`src/rtl/axi_nmst_arb.sv`:
```
// axi_nmst_arb: N-master to 1-slave arbiter/mux for the simplified AXI bus.
// Shared address channel with round-robin grant into one output register,
// write data steered in address order via a master-index queue, and read
// beats routed back by the master index carried in the top bits of the ID.
module axi_nmst_arb #(
    parameter int NUM_MST  = 3,
    parameter int ID_W     = 4,
    parameter int ADDR_W   = 32,
    parameter int DATA_W   = 64,
    parameter int LEN_W    = 4,
    parameter int WQ_DEPTH = 4,
    localparam int MIDX_W  = (NUM_MST > 1) ? $clog2(NUM_MST) : 1,
    localparam int TID_W   = MIDX_W + ID_W,
    localparam int STRB_W  = DATA_W / 8,
    localparam int LVL_W   = $clog2(WQ_DEPTH) + 1
) (
    input  logic                        gclk,
    input  logic                        gresetn,
    input  logic [NUM_MST*ID_W-1:0]     s_aid,
    input  logic [NUM_MST*ADDR_W-1:0]   s_aaddr,
    input  logic [NUM_MST-1:0]          s_avalid,
    input  logic [NUM_MST-1:0]          s_awrite,
    input  logic [NUM_MST*LEN_W-1:0]    s_alen,
    input  logic [NUM_MST*3-1:0]        s_asize,
    input  logic [NUM_MST*2-1:0]        s_aburst,
    output logic [NUM_MST-1:0]          s_aready,
    input  logic [NUM_MST*DATA_W-1:0]   s_wdata,
    input  logic [NUM_MST*STRB_W-1:0]   s_wstrb,
    input  logic [NUM_MST-1:0]          s_wlast,
    input  logic [NUM_MST-1:0]          s_wvalid,
    output logic [NUM_MST-1:0]          s_wready,
    output logic [NUM_MST*ID_W-1:0]     s_rid,
    output logic [NUM_MST*DATA_W-1:0]   s_rdata,
    output logic [NUM_MST-1:0]          s_rlast,
    output logic [NUM_MST-1:0]          s_rvalid,
    input  logic [NUM_MST-1:0]          s_rready,
    output logic [TID_W-1:0]            m_aid,
    output logic [ADDR_W-1:0]           m_aaddr,
    output logic                        m_awrite,
    output logic [LEN_W-1:0]            m_alen,
    output logic [2:0]                  m_asize,
    output logic [1:0]                  m_aburst,
    output logic                        m_avalid,
    input  logic                        m_aready,
    output logic [TID_W-1:0]            m_wid,
    output logic [DATA_W-1:0]           m_wdata,
    output logic [STRB_W-1:0]           m_wstrb,
    output logic                        m_wlast,
    output logic                        m_wvalid,
    input  logic                        m_wready,
    input  logic [TID_W-1:0]            m_rid,
    input  logic [DATA_W-1:0]           m_rdata,
    input  logic                        m_rlast,
    input  logic                        m_rvalid,
    output logic                        m_rready,
    output logic [LVL_W-1:0]            wq_level,
    output logic                        rid_err
);

    localparam int WQ_AW = (WQ_DEPTH > 1) ? $clog2(WQ_DEPTH) : 1;

    logic [MIDX_W-1:0] rr_ptr;
    logic [NUM_MST-1:0] elig;
    logic [MIDX_W-1:0] win;
    logic              found;
    logic              capture;
    logic              grant;
    logic              push;
    logic              pop;
    logic              wq_full;
    logic              wq_nempty;
    logic [ID_W-1:0]   sel_aid;
    logic [ADDR_W-1:0] sel_addr;
    logic [LEN_W-1:0]  sel_len;
    logic [2:0]        sel_size;
    logic [1:0]        sel_burst;
    logic              sel_write;

    logic [MIDX_W-1:0] wq_mst [WQ_DEPTH];
    logic [ID_W-1:0]   wq_id  [WQ_DEPTH];
    logic [WQ_AW-1:0]  wr_ptr;
    logic [WQ_AW-1:0]  rd_ptr;
    logic [MIDX_W-1:0] head;
    logic [ID_W-1:0]   head_id;

    logic [MIDX_W-1:0] ridx;
    logic              rid_hit;
    logic              rid_bad;

    // Round-robin pick among masters; writes are held off while the queue is full.
    always_comb begin
        int idx;
        wq_full = (wq_level == LVL_W'(WQ_DEPTH));
        elig    = s_avalid & ~(s_awrite & {NUM_MST{wq_full}});
        win     = '0;
        found   = 1'b0;
        for (int i = 0; i < NUM_MST; i++) begin
            idx = int'(rr_ptr) + i;
            if (idx >= NUM_MST) idx = idx - NUM_MST;
            if (!found && elig[idx]) begin
                found = 1'b1;
                win   = MIDX_W'(idx);
            end
        end
        capture = !m_avalid || m_aready;
        // No grants while reset is held, so s_aready reads 0 throughout reset.
        grant   = capture && found && gresetn;
    end

    // Mux the winner's address fields and drive its one-cycle s_aready pulse.
    always_comb begin
        s_aready  = '0;
        sel_aid   = '0;
        sel_addr  = '0;
        sel_len   = '0;
        sel_size  = '0;
        sel_burst = '0;
        sel_write = 1'b0;
        for (int k = 0; k < NUM_MST; k++) begin
            if (win == MIDX_W'(k)) begin
                s_aready[k] = grant;
                sel_aid     = s_aid[k*ID_W +: ID_W];
                sel_addr    = s_aaddr[k*ADDR_W +: ADDR_W];
                sel_len     = s_alen[k*LEN_W +: LEN_W];
                sel_size    = s_asize[k*3 +: 3];
                sel_burst   = s_aburst[k*2 +: 2];
                sel_write   = s_awrite[k];
            end
        end
        push = grant && sel_write;
    end

    // Address output register and round-robin pointer.
    always_ff @(posedge gclk or negedge gresetn) begin
        if (!gresetn) begin
            m_aid    <= '0;
            m_aaddr  <= '0;
            m_awrite <= 1'b0;
            m_alen   <= '0;
            m_asize  <= '0;
            m_aburst <= '0;
            m_avalid <= 1'b0;
            rr_ptr   <= '0;
        end else if (capture) begin
            m_avalid <= found;
            if (found) begin
                m_aid    <= {win, sel_aid};
                m_aaddr  <= sel_addr;
                m_awrite <= sel_write;
                m_alen   <= sel_len;
                m_asize  <= sel_size;
                m_aburst <= sel_burst;
                rr_ptr   <= (win == MIDX_W'(NUM_MST - 1)) ? '0 : win + 1'b1;
            end
        end
    end

    assign wq_nempty = (wq_level != '0);
    assign head      = wq_mst[rd_ptr];
    assign head_id   = wq_id[rd_ptr];
    assign m_wid     = {head, head_id};

    // Steer W from the master at the queue head; nothing passes while empty.
    always_comb begin
        s_wready = '0;
        m_wvalid = 1'b0;
        m_wdata  = '0;
        m_wstrb  = '0;
        m_wlast  = 1'b0;
        for (int k = 0; k < NUM_MST; k++) begin
            if (wq_nempty && head == MIDX_W'(k)) begin
                m_wvalid    = s_wvalid[k];
                m_wdata     = s_wdata[k*DATA_W +: DATA_W];
                m_wstrb     = s_wstrb[k*STRB_W +: STRB_W];
                m_wlast     = s_wlast[k];
                s_wready[k] = m_wready;
            end
        end
        pop = m_wvalid && m_wready && m_wlast;
    end

    // Write-order queue: push at address capture, pop on the last W beat.
    always_ff @(posedge gclk or negedge gresetn) begin
        if (!gresetn) begin
            wr_ptr   <= '0;
            rd_ptr   <= '0;
            wq_level <= '0;
            for (int i = 0; i < WQ_DEPTH; i++) begin
                wq_mst[i] <= '0;
                wq_id[i]  <= '0;
            end
        end else begin
            if (push) begin
                wq_mst[wr_ptr] <= win;
                wq_id[wr_ptr]  <= sel_aid;
                wr_ptr         <= wr_ptr + 1'b1;
            end
            if (pop) rd_ptr <= rd_ptr + 1'b1;
            if (push && !pop)      wq_level <= wq_level + 1'b1;
            else if (pop && !push) wq_level <= wq_level - 1'b1;
        end
    end

    assign ridx    = m_rid[TID_W-1 -: MIDX_W];
    assign s_rid   = {NUM_MST{m_rid[ID_W-1:0]}};
    assign s_rdata = {NUM_MST{m_rdata}};
    assign s_rlast = {NUM_MST{m_rlast}};

    // Route R beats by master index; unknown indices are swallowed.
    always_comb begin
        s_rvalid = '0;
        m_rready = 1'b1;
        rid_hit  = 1'b0;
        for (int k = 0; k < NUM_MST; k++) begin
            if (ridx == MIDX_W'(k)) begin
                s_rvalid[k] = m_rvalid;
                m_rready    = s_rready[k];
                rid_hit     = 1'b1;
            end
        end
        rid_bad = m_rvalid && !rid_hit;
    end

    // Sticky flag for returns addressed to a master that does not exist.
    always_ff @(posedge gclk or negedge gresetn) begin
        if (!gresetn) rid_err <= 1'b0;
        else if (rid_bad) rid_err <= 1'b1;
    end

endmodule

```
`config.mk`:
```
export PLATFORM = ihp-sg13g2
export DESIGN_NAME = axi_nmst_arb
export DESIGN_NICKNAME = d
export VERILOG_FILES = /design/src/rtl/axi_nmst_arb.sv
export SDC_FILE = /design/constraint.sdc
export NUM_CORES = 1
export LEC_CHECK = 0
export BUFFER_PORTS_ARGS = -buffer_cell sg13g2_buf_2
export CORE_AREA = 18 18 250 253
export CTS_CLUSTER_DIAMETER = 30
export DETAILED_ROUTE_END_ITERATION = 8
export DIE_AREA = 0 0 268 271
export GPL_ROUTABILITY_DRIVEN = 0
export PLACE_DENSITY_LB_ADDON = 0.1
export SLEW_MARGIN = 15
export SYNTH_ARGS = -nofsm -noshare
export SYNTH_HDL_FRONTEND = slang
export SYNTH_SLANG_ARGS = --single-unit
```
`constraint.sdc`:
```
create_clock -name gclk -period 1.7 [get_ports gclk]
set_clock_uncertainty 0.1 [all_clocks]
set_input_delay 0.085 -clock gclk [delete_from_list [all_inputs] [get_ports gclk]]
set_output_delay 0.085 -clock gclk [all_outputs]
set_load 0.1 [all_outputs]
```
==> reports/summary.txt, run 1 <==
worst-margin pin slew = 0.294 ns
worst hold path depth = 4
Worst Hold End = m_aaddr[27]$_DFFE_PN0P_
worst r2r src = wq_level[1]$_DFFE_PN0P_
Layout area overhead = 91.9%
drt pass-1 iters = 4
Reg2Reg Capture Point = wq_mst[7]$_DFFE_PN0P_
Arr. time, crit path = 1.67 ns
R2R setup slack = -0.12 ns
Overflow after GRT = 0
total CTS buffers = 17
FF/Latch Area = 4020 sq um
Fill cells = 3135
pins over their slew limit = 0
First DRT Iteration DRCs = 353
sequential element share of the synthesized area = 32.7%
fin crit period = 1.86 ns
Crit. End Element = output port
clk slew on worst S/H paths = 0.03 ns
share of layout cells above drive strength 1 = 51.1%
Root Driver = buf_8
Max Clock Freq = 538 MHz
RSZ-0062 raised after global routing = true
slowest stage delay, CP = 0.24 ns
Max-Slew Margin vs Limit = 88.3%
post-synthesis simple-gate area fraction = 10.7%
clk sinks = 82
Synth warnings = 1
CP most frequent cell = buf_8
placed instance area = 19400 sq um
synthesized area = 12300 sq um
synth cell count leaders = 267 x buf_1, 120 x a22oi_1, 104 x mux2_1
crit share post-route = 109%
dpl hpwl = 44800 um
Std-Cell Rows = 61
Worst-Skew Late Latency = 0.30 ns
initial antenna violation count = 0
# Taps = 0
# DRC = 0
status = finished, violations left
worst path bufs/invs = 6
Clock Path Buffers = 2
Initial Util = 23.1%
crit-path cells = buf_8 -> mux4_1 -> buf_2 -> buf_16 -> buf_8 -> buf_8 -> mux2_1 -> a22oi_1 -> nor2_2 -> buf_16
average vias per placed instance = 5.62
worst hold start = s_aaddr[59]
Die W = 268 um
max-cap violation count = 0
Crit Path Class = flop to output port
pre-CTS setup slack = -0.140 ns
pins over their fanout limit = 1
post-synth net total = 1339
Total GRT Usage = 9.15%
count leader, synth = buf_1
die footprint = 72600 sq um
antenna viol nets, final = 0
main combinational cell family by area after synthesis = compound AO/OA/AOI/OAI gates
largest cells by area after synthesis = dfrbpq_1 33%, buf_1 16%, mux2_1 15%, a22oi_1 11%, a21o_1 4.8%
post-route cell area = 23600 sq um
first-pass GRT wire length = 72700 um
H-tree Lvls = 4
worst setup path start = rd_ptr[0]$_DFFE_PN0P_
PortBufs = 515
worst-path maximum fanout = 8
post-synthesis instance total = 897
area taken by multi-input logic gates = 6400 sq um
Finish-stage setup viols = 92
largest net degree at the start of global routing = 17
min-delay worst type = input pin to flop
Routed WL = 54300 um
final setup margin = -0.157 ns
core area = 53300 sq um
diodes inserted = 0
compound-gate portion of the synthesized area = 20.3%
CP max stage cell = mux4_1
XOR/XNOR Fraction of Synth Area = 0.826%
vias in the first global route = 8888
largest delay contributor family on the critical path = buffers and inverters
synthesized area per cell = 13.7 sq um
io pins = 792
nets@finish = 1889
wire per inst = 37.2 um
R2R cell count = 11
Die H = 271 um
via total after detailed routing = 8203
leading area contributor after synthesis = dfrbpq_1
Startpoint Class = flop
Util after Layout = 44.2%
post-synthesis mux area share = 17.2%
Synth top area share = 32.7%
Seq cells post-synth = 82
Cell variety after synth = 31
CTS tree = done
WP data required = 1.51 ns
ys flop type = dfrbpq_1
failing checks = fanout limit, setup timing
final hold violation count = 0
-- cells in the final DEF, fill, tap and decap left out, types with 2 or more instances in the layout --
| cell type | n |
|---|---|
| buf_2 | 473 |
| a22oi_1 | 120 |
| buf_16 | 114 |
| dlygate4sd3_1 | 105 |
| mux2_1 | 104 |
| buf_1 | 86 |
| dfrbpq_1 | 78 |
| nor2_2 | 75 |
| nand2_1 | 48 |
| a21o_1 | 46 |
| buf_8 | 45 |
| a21oi_1 | 37 |
| inv_1 | 31 |
| a21oi_2 | 12 |
| o21ai_1 | 11 |
| buf_4 | 9 |
| mux4_1 | 6 |
| nor2_1 | 5 |
| nand2b_1 | 5 |
| nand3_1 | 5 |
| nor3_2 | 5 |
| xnor2_1 | 5 |
| nor3_1 | 4 |
| a221oi_1 | 4 |
| dfrbpq_2 | 4 |
| nor2b_2 | 3 |
| nand2_2 | 3 |
| and3_1 | 3 |
| and2_1 | 3 |
| or2_1 | 2 |
| nor2b_1 | 2 |
| xor2_1 | 2 |
-- per-stage QoR --
| stage | hold WS, ns | instances | TNS [ns] |
|---|---|---|---|
| after detailed placement | 0.0707 | 1276 | -2.53 |
| after CTS | 0.000215 | 1429 | -11.70 |
| after global placement | 0.0707 | 1275 | -1.06 |
| after global routing | 0.00104 | 1459 | -21.76 |
| after floorplan | 0.0820 | 897 | -2.32 |
| final | 0.0000927 | 1459 | -8.00 |
-- worst min-delay path, stage by stage --
cell and delay, ns:
buf_2 0.05, a22oi_1 0.06, a21oi_2 0.07, a21o_1 0.06
-- cell families after synthesis --
| logic type | Yosys count |
|---|---|
| buffers and inverters | 302 |
| AO/OA/AOI/OAI | 230 |
| AND/OR/NAND/NOR | 166 |
| multiplexers | 110 |
| flip-flops | 82 |
| XOR/XNOR | 7 |
-- routing by layer --
metal	up-vias	wire, um	track usage, %
Metal5	-	102	0.0658
Metal4	6	1080	0.424
Metal3	197	29100	17.8
Metal2	3889	24000	18.3
Metal1	4111	-	-
-- registers in the layout, indices dropped and copies added, names as in the netlist, 3 cells and up --
| register | cells |
|---|---|
| m_aid | 6 |
| wq_mst | 8 |
| m_alen | 4 |
| wq_level | 3 |
| wq_id | 16 |
| m_asize | 3 |
| m_aaddr | 32 |
-- worst max path at each step --
stage	endpoint	slack (ns)	depth (start not counted)
floorplan	wq_id[10]$_DFFE_PN0P_	-0.15	11
global placement	m_wdata[13]	-0.09	9
detailed placement	m_wdata[57]	-0.14	10
CTS	m_wdata[46]	-0.22	10
global route	m_wdata[26]	-0.29	10
finish	m_wdata[9]	-0.16	10
-- area by class of cell --
| class | count | share of cell area, % |
|---|---|---|
| Clock buffer | 17 | 3.17 |
| Clock inverter | 14 | 0.323 |
| Inverter | 18 | 0.469 |
| Multi-Input combinational cell | 513 | 27.1 |
| Sequential cell | 82 | 17.0 |
| Timing Repair Buffer | 815 | 51.9 |
-- what timing repair did --
item | 4_1_cts | 5_1_grt
pin swaps | 52 | 89
hold buffers | 101 | 4
resized for setup | 88 | 75
endpoints found under the hold margin | 46 | 4
endpoints found under the setup margin | 88 | 154
setup buffers | 22 | 29
Power of run 1 is not shown: default switching activity piles up to over one toggle a cycle in this logic, so the estimate is an artifact.
==> run 2: changes to the inputs <==
- GPL_ROUTABILITY_DRIVEN: 0 -> not set
- GPL_TIMING_DRIVEN: not set -> 0
- RECOVER_POWER: not set -> 25
==> run 2 against run 1 <==
Net effect:
- cell area increased by 13%
- wire length grew 30%
- non-clock buffer count is 450 higher
- the flow still finishes with violations (fanout limit, setup timing)
- largest cell class unchanged
==> reports/summary.txt, run 2 (same netlist as run 1, synthesis figures left out) <==
antenna viol nets, final = 0
WP data required = 1.51 ns
clk sinks = 82
Layout area overhead = 117%
via total after detailed routing = 10100
Total GRT Usage = 12.0%
Crit. End Element = output port
core area = 53300 sq um
WHS = 0.00419 ns
area taken by multi-input logic gates = 6400 sq um
# Taps = 0
Metal2 Resource Use GR = 28.7%
GR peak layer = Metal2
Max-Slew Margin vs Limit = 82.5%
worst hold path depth = 4
PortBufs = 721
max-cap violation count = 0
min-delay worst type = input pin to flop
first-pass GRT wire length = 94700 um
final hold violation count = 0
Worst-Skew Late Latency = 0.29 ns
worst-margin pin slew = 0.439 ns
grt Metal3 use = 19.9%
average vias per placed instance = 5.31
Routed WL = 70600 um
Arr. time, crit path = 1.65 ns
initial antenna violation count = 0
commonest non-fill, non-tap cells in the layout = 590 x buf_2, 367 x buf_1, 131 x buf_8, 120 x a22oi_1, 109 x dlygate4sd3_1
status = finished, violations left
# DRC = 0
vias in the first global route = 10400
diodes inserted = 0
Pwr Density = 1080 nW/um^2
FF/Latch Area = 4020 sq um
routability cong. = 0.754
Max Clock Freq = 545 MHz
Util after Layout = 50.1%
dpl hpwl = 58700 um
fin cells = 1909
R2R cell count = 11
Fill cells = 3139
placed instance area = 19700 sq um
pins over their slew limit = 0
Die W = 268 um
max reg flops = 32
Finish-stage setup viols = 108
Pleak = 1970 nW
final setup margin = -0.135 ns
clk slew on worst S/H paths = 0.03 ns
failing checks = fanout limit, setup timing
pins over their fanout limit = 1
Peak VDD IR = 16500 uV
die footprint = 72600 sq um
most common cell after layout, fill and taps aside = buf_2
Crit Path Class = flop to output port
Std-Cell Rows = 61
Worst Hold End = m_aaddr[27]$_DFFE_PN0P_
worst r2r src = rd_ptr[0]$_DFFE_PN0P_
First DRT Iteration DRCs = 628
post-route cell area = 26700 sq um
R2R setup slack = -0.13 ns
placed cells = 1688
GRT Metal4 Usage = 0.137%
Startpoint Class = flop
top flop regs = m_aaddr (32), wq_id (16), wq_mst (8)
most flop-heavy register = m_aaddr
CTS tree = done
worst hold start = s_aaddr[91]
RSZ-0062 raised after global routing = true
H-tree Lvls = 4
Final Power = 28.7 mW
io pins = 792
Root Driver = buf_8
share of layout cells above drive strength 1 = 47.8%
pre-CTS setup slack = -0.605 ns
drt pass-1 iters = 4
largest net degree at the start of global routing = 17
Total Neg Setup Slack = -8.64 ns
Clock Path Buffers = 2
crit share post-route = 108%
worst-path maximum fanout = 8
wire per inst = 37.0 um
nets@finish = 2339
total CTS buffers = 17
Initial Util = 23.1%
Reg2Reg Capture Point = wq_level[1]$_DFFE_PN0P_
Die H = 271 um
Overflow after GRT = 0
fin crit period = 1.83 ns
[run 2: cell count changes in the layout (fill, tap and decap cells not counted), moves of 4 or more]
cell	previous run	this run
buf_1	86	367
buf_2	473	590
buf_8	45	131
buf_16	114	64
buf_4	9	21
dlygate4sd3_1	105	109
[run 2: where the power goes]
| group | total (mW) | internal [mW] | switching, mW |
|---|---|---|---|
| Combinational | 22.6 | 9.19 | 13.4 |
| Sequential | 3.99 | 3.72 | 0.268 |
| Clock | 2.13 | 1.43 | 0.693 |
[run 2: routing by layer]
metal / wire length (um) / vias to the layer above / share of wire [%]
Metal5: 0 / - / 0
Metal4: 1720 / 0 / 2.4
Metal3: 32700 / 256 / 46
Metal2: 36100 / 4860 / 51
Metal1: - / 5012 / -
[run 2: worst max-delay path, stage by stage, from the launching register on]
cell	delay [ns]
dfrbpq_1	0.18
buf_8	0.08
mux4_1	0.24
buf_8	0.10
buf_16	0.07
buf_16	0.08
buf_16	0.08
buf_16	0.08
mux2_1	0.14
a22oi_1	0.07
nor2_2	0.09
buf_8	0.13
[run 2: worst max path at each step]
stage / from / end / slack [ns] / cells after the start
after floorplan: wq_level[0]$_DFFE_PN0P_ / wq_id[10]$_DFFE_PN0P_ / -0.15 / 11
after global placement: gresetn / wq_id[11]$_DFFE_PN0P_ / -0.76 / 7
after detailed placement: rd_ptr[0]$_DFFE_PN0P_ / m_wdata[47] / -0.60 / 11
after CTS: rd_ptr[0]$_DFFE_PN0P_ / m_wdata[32] / -0.19 / 11
after global routing: rd_ptr[0]$_DFFE_PN0P_ / wq_level[2]$_DFFE_PN0P_ / -0.26 / 14
final: rd_ptr[0]$_DFFE_PN0P_ / m_wdata[33] / -0.13 / 11
[run 2: layout make-up]
class                      count  area share, %
clock buffer                  17           2.81
clock inverter                14          0.285
multi-input combinational    513           24.0
timing repair buffer         990           46.3
sequential                    82           15.1
buffer                       275           11.1
inverter                      18          0.421
[run 2: timing repair]
item | in CTS | in global routing
pin swaps | 80 | 106
setup buffers | 54 | 44
hold buffers | 101 | 8
hold endpoints to repair | 43 | 8
setup endpoints to repair | 156 | 156
cloned | 0 | 0
resized for setup | 368 | 129
Power figures use the tool's default switching activity.
==> run 3: changes to the inputs <==
- HOLD_SLACK_MARGIN: not set -> 0.02
==> run 3 against run 2 <==
Net effect:
- combinational power about the same
- via count about the same
- total power about the same
- maximum frequency about the same
- critical path type is now flop to flop
- clock power about the same
- final cell count up 0.68%
- worst setup slack about the same
- the flow still finishes with violations (fanout limit, setup timing)
==> reports/summary.txt, run 3 (same netlist as run 1, synthesis figures left out) <==
status = finished, violations left
failing checks = fanout limit, setup timing
min-delay worst type = input pin to flop
Total GRT Usage = 12.2%
worst hold path depth = 4
largest delay contributor family on the critical path = multiplexers
top flop regs = m_aaddr (32), wq_id (16), wq_mst (8)
max-cap violation count = 0
clk slew on worst S/H paths = 0.03 ns
post-route cell area = 26700 sq um
vias in the first global route = 10500
Crit. End Element = flop
commonest non-fill, non-tap cells in the layout = 594 x buf_2, 371 x buf_1, 134 x buf_8, 121 x dlygate4sd3_1, 120 x a22oi_1
RSZ-0062 raised after global routing = true
fin crit period = 1.84 ns
Max-Slew Margin vs Limit = 82.5%
CP most frequent cell = buf_8
nets@finish = 2352
drt pass-1 iters = 5
Metal3 Routed Length = 32700 um
R2R cell count = 11
antenna viol nets, final = 0
PortBufs = 721
worst hold start = s_aburst[2]
Startpoint Class = flop
Crit Path Class = flop to flop
Std-Cell Rows = 61
Root Driver = buf_8
# Taps = 0
average vias per placed instance = 5.27
wire per inst = 36.8 um
Pleak = 1970 nW
CTS tree = done
clk sinks = 82
Worst Hold End = m_aburst[0]$_DFFE_PN0P_
R2R setup slack = -0.14 ns
Routed WL = 70800 um
Arr. time, crit path = 1.90 ns
final setup margin = -0.135 ns
CP max stage cell = mux4_1
First DRT Iteration DRCs = 609
via total after detailed routing = 10100
final hold violation count = 0
dpl hpwl = 58700 um
max reg flops = 32
WP data required = 1.77 ns
core area = 53300 sq um
slowest stage delay, CP = 0.24 ns
Layout area overhead = 117%
most common cell after layout, fill and taps aside = buf_2
pins over their slew limit = 0
Worst-Skew Late Latency = 0.29 ns
worst-margin pin slew = 0.439 ns
first-pass GRT wire length = 96300 um
H-tree Lvls = 4
crit share post-route = 108%
initial antenna violation count = 0
most flop-heavy register = m_aaddr
Overflow after GRT = 0
DR WL Metal4 = 1600 um
worst path bufs/invs = 4
crit-path cells = buf_8 -> mux4_1 -> buf_8 -> buf_8 -> mux2_1 -> nand3_1 -> a221oi_1 -> buf_2 -> nor2b_2 -> mux2_1 -> xor2_1
Die W = 268 um
Metal2 wire length = 36500 um
Reg2Reg Capture Point = wq_level[1]$_DFFE_PN0P_
Die H = 271 um
share of layout cells above drive strength 1 = 47.5%
placed instance area = 19700 sq um
diodes inserted = 0
worst r2r src = rd_ptr[0]$_DFFE_PN0P_
worst-path maximum fanout = 6
Critical Path Stages = 11
Total Neg Setup Slack = -8.47 ns
Peak VDD IR = 28500 uV
die footprint = 72600 sq um
Clock Path Buffers = 2
Max Clock Freq = 545 MHz
Initial Util = 23.1%
Pwr Density = 1070 nW/um^2
# DRC = 0
Finish-stage setup viols = 108
io pins = 792
routability cong. = 0.754
largest net degree at the start of global routing = 17
total CTS buffers = 17
pins over their fanout limit = 1
run 3: cell types whose count changed in the layout (fill, tap and decap cells not counted), sizes merged:
cell,before,now
dlygate4sd3,109,121
buf,1173,1174
run 3: worst max-delay path by stage:
stage,start,to
after global routing,rd_ptr[0]$_DFFE_PN0P_,wq_level[2]$_DFFE_PN0P_
after CTS,rd_ptr[0]$_DFFE_PN0P_,m_wdata[32]
after floorplan,wq_level[0]$_DFFE_PN0P_,wq_id[10]$_DFFE_PN0P_
after global placement,gresetn,wq_id[11]$_DFFE_PN0P_
after detailed placement,rd_ptr[0]$_DFFE_PN0P_,m_wdata[47]
final,rd_ptr[0]$_DFFE_PN0P_,wq_level[1]$_DFFE_PN0P_
run 3: power breakdown:
group / internal [mW] / total [mW] / switching, mW
clock network: 1.43 / 2.12 / 0.688
registers: 3.72 / 3.99 / 0.268
logic: 9.16 / 22.6 / 13.4
run 3: timing repair:
| item | 4_1_cts | 5_1_grt |
|---|---|---|
| hold buffers | 121 | 0 |
| pin swaps | 80 | 107 |
| setup buffers | 54 | 46 |
| endpoints found under the setup margin | 156 | 156 |
| gates resized for setup | 368 | 123 |
| hold endpoints to repair | 43 | 0 |
run 3: through the flow:
step / instances / hold WS, ns / utilization (%) / setup slack [ns] / total power [mW]
floorplan: 897 / 0.0820 / - / -0.149 / 16.7
global placement: 1618 / 0.175 / 36.0 / -0.763 / 20.4
detailed placement: 1688 / 0.181 / 37.0 / -0.605 / 20.7
CTS: 1890 / 0.0251 / 48.2 / -0.185 / 27.8
global route: 1922 / 0.0310 / 50.1 / -0.265 / 29.6
finish: 1922 / 0.0246 / 50.1 / -0.135 / 28.7
run 3: final cells by class:
class,instances,area (sq um)
buffer,275,2890
clock buffer,17,749
clock inverter,14,76.2
fill,3136,26600
inverter,18,112
multi-input combinational,513,6410
sequential,82,4020
timing repair buffer,1003,12500
run 3: worst register-to-register path, stage by stage (launching register included):
cell and delay, ns:
dfrbpq_1 0.18, buf_8 0.08, mux4_1 0.24, buf_8 0.10
buf_8 0.08, mux2_1 0.15, nand3_1 0.11, a221oi_1 0.18
buf_2 0.14, nor2b_2 0.13, mux2_1 0.11, xor2_1 0.09
run 3: metal layers:
metal | vias to the layer above | part of all wire (%) | track usage, %
Metal4 | 0 | 2.3 | 0.209
Metal1 | 5040 | - | -
Metal5 | - | 0 | 0
Metal2 | 4860 | 52 | 29.3
Metal3 | 221 | 46 | 20.1
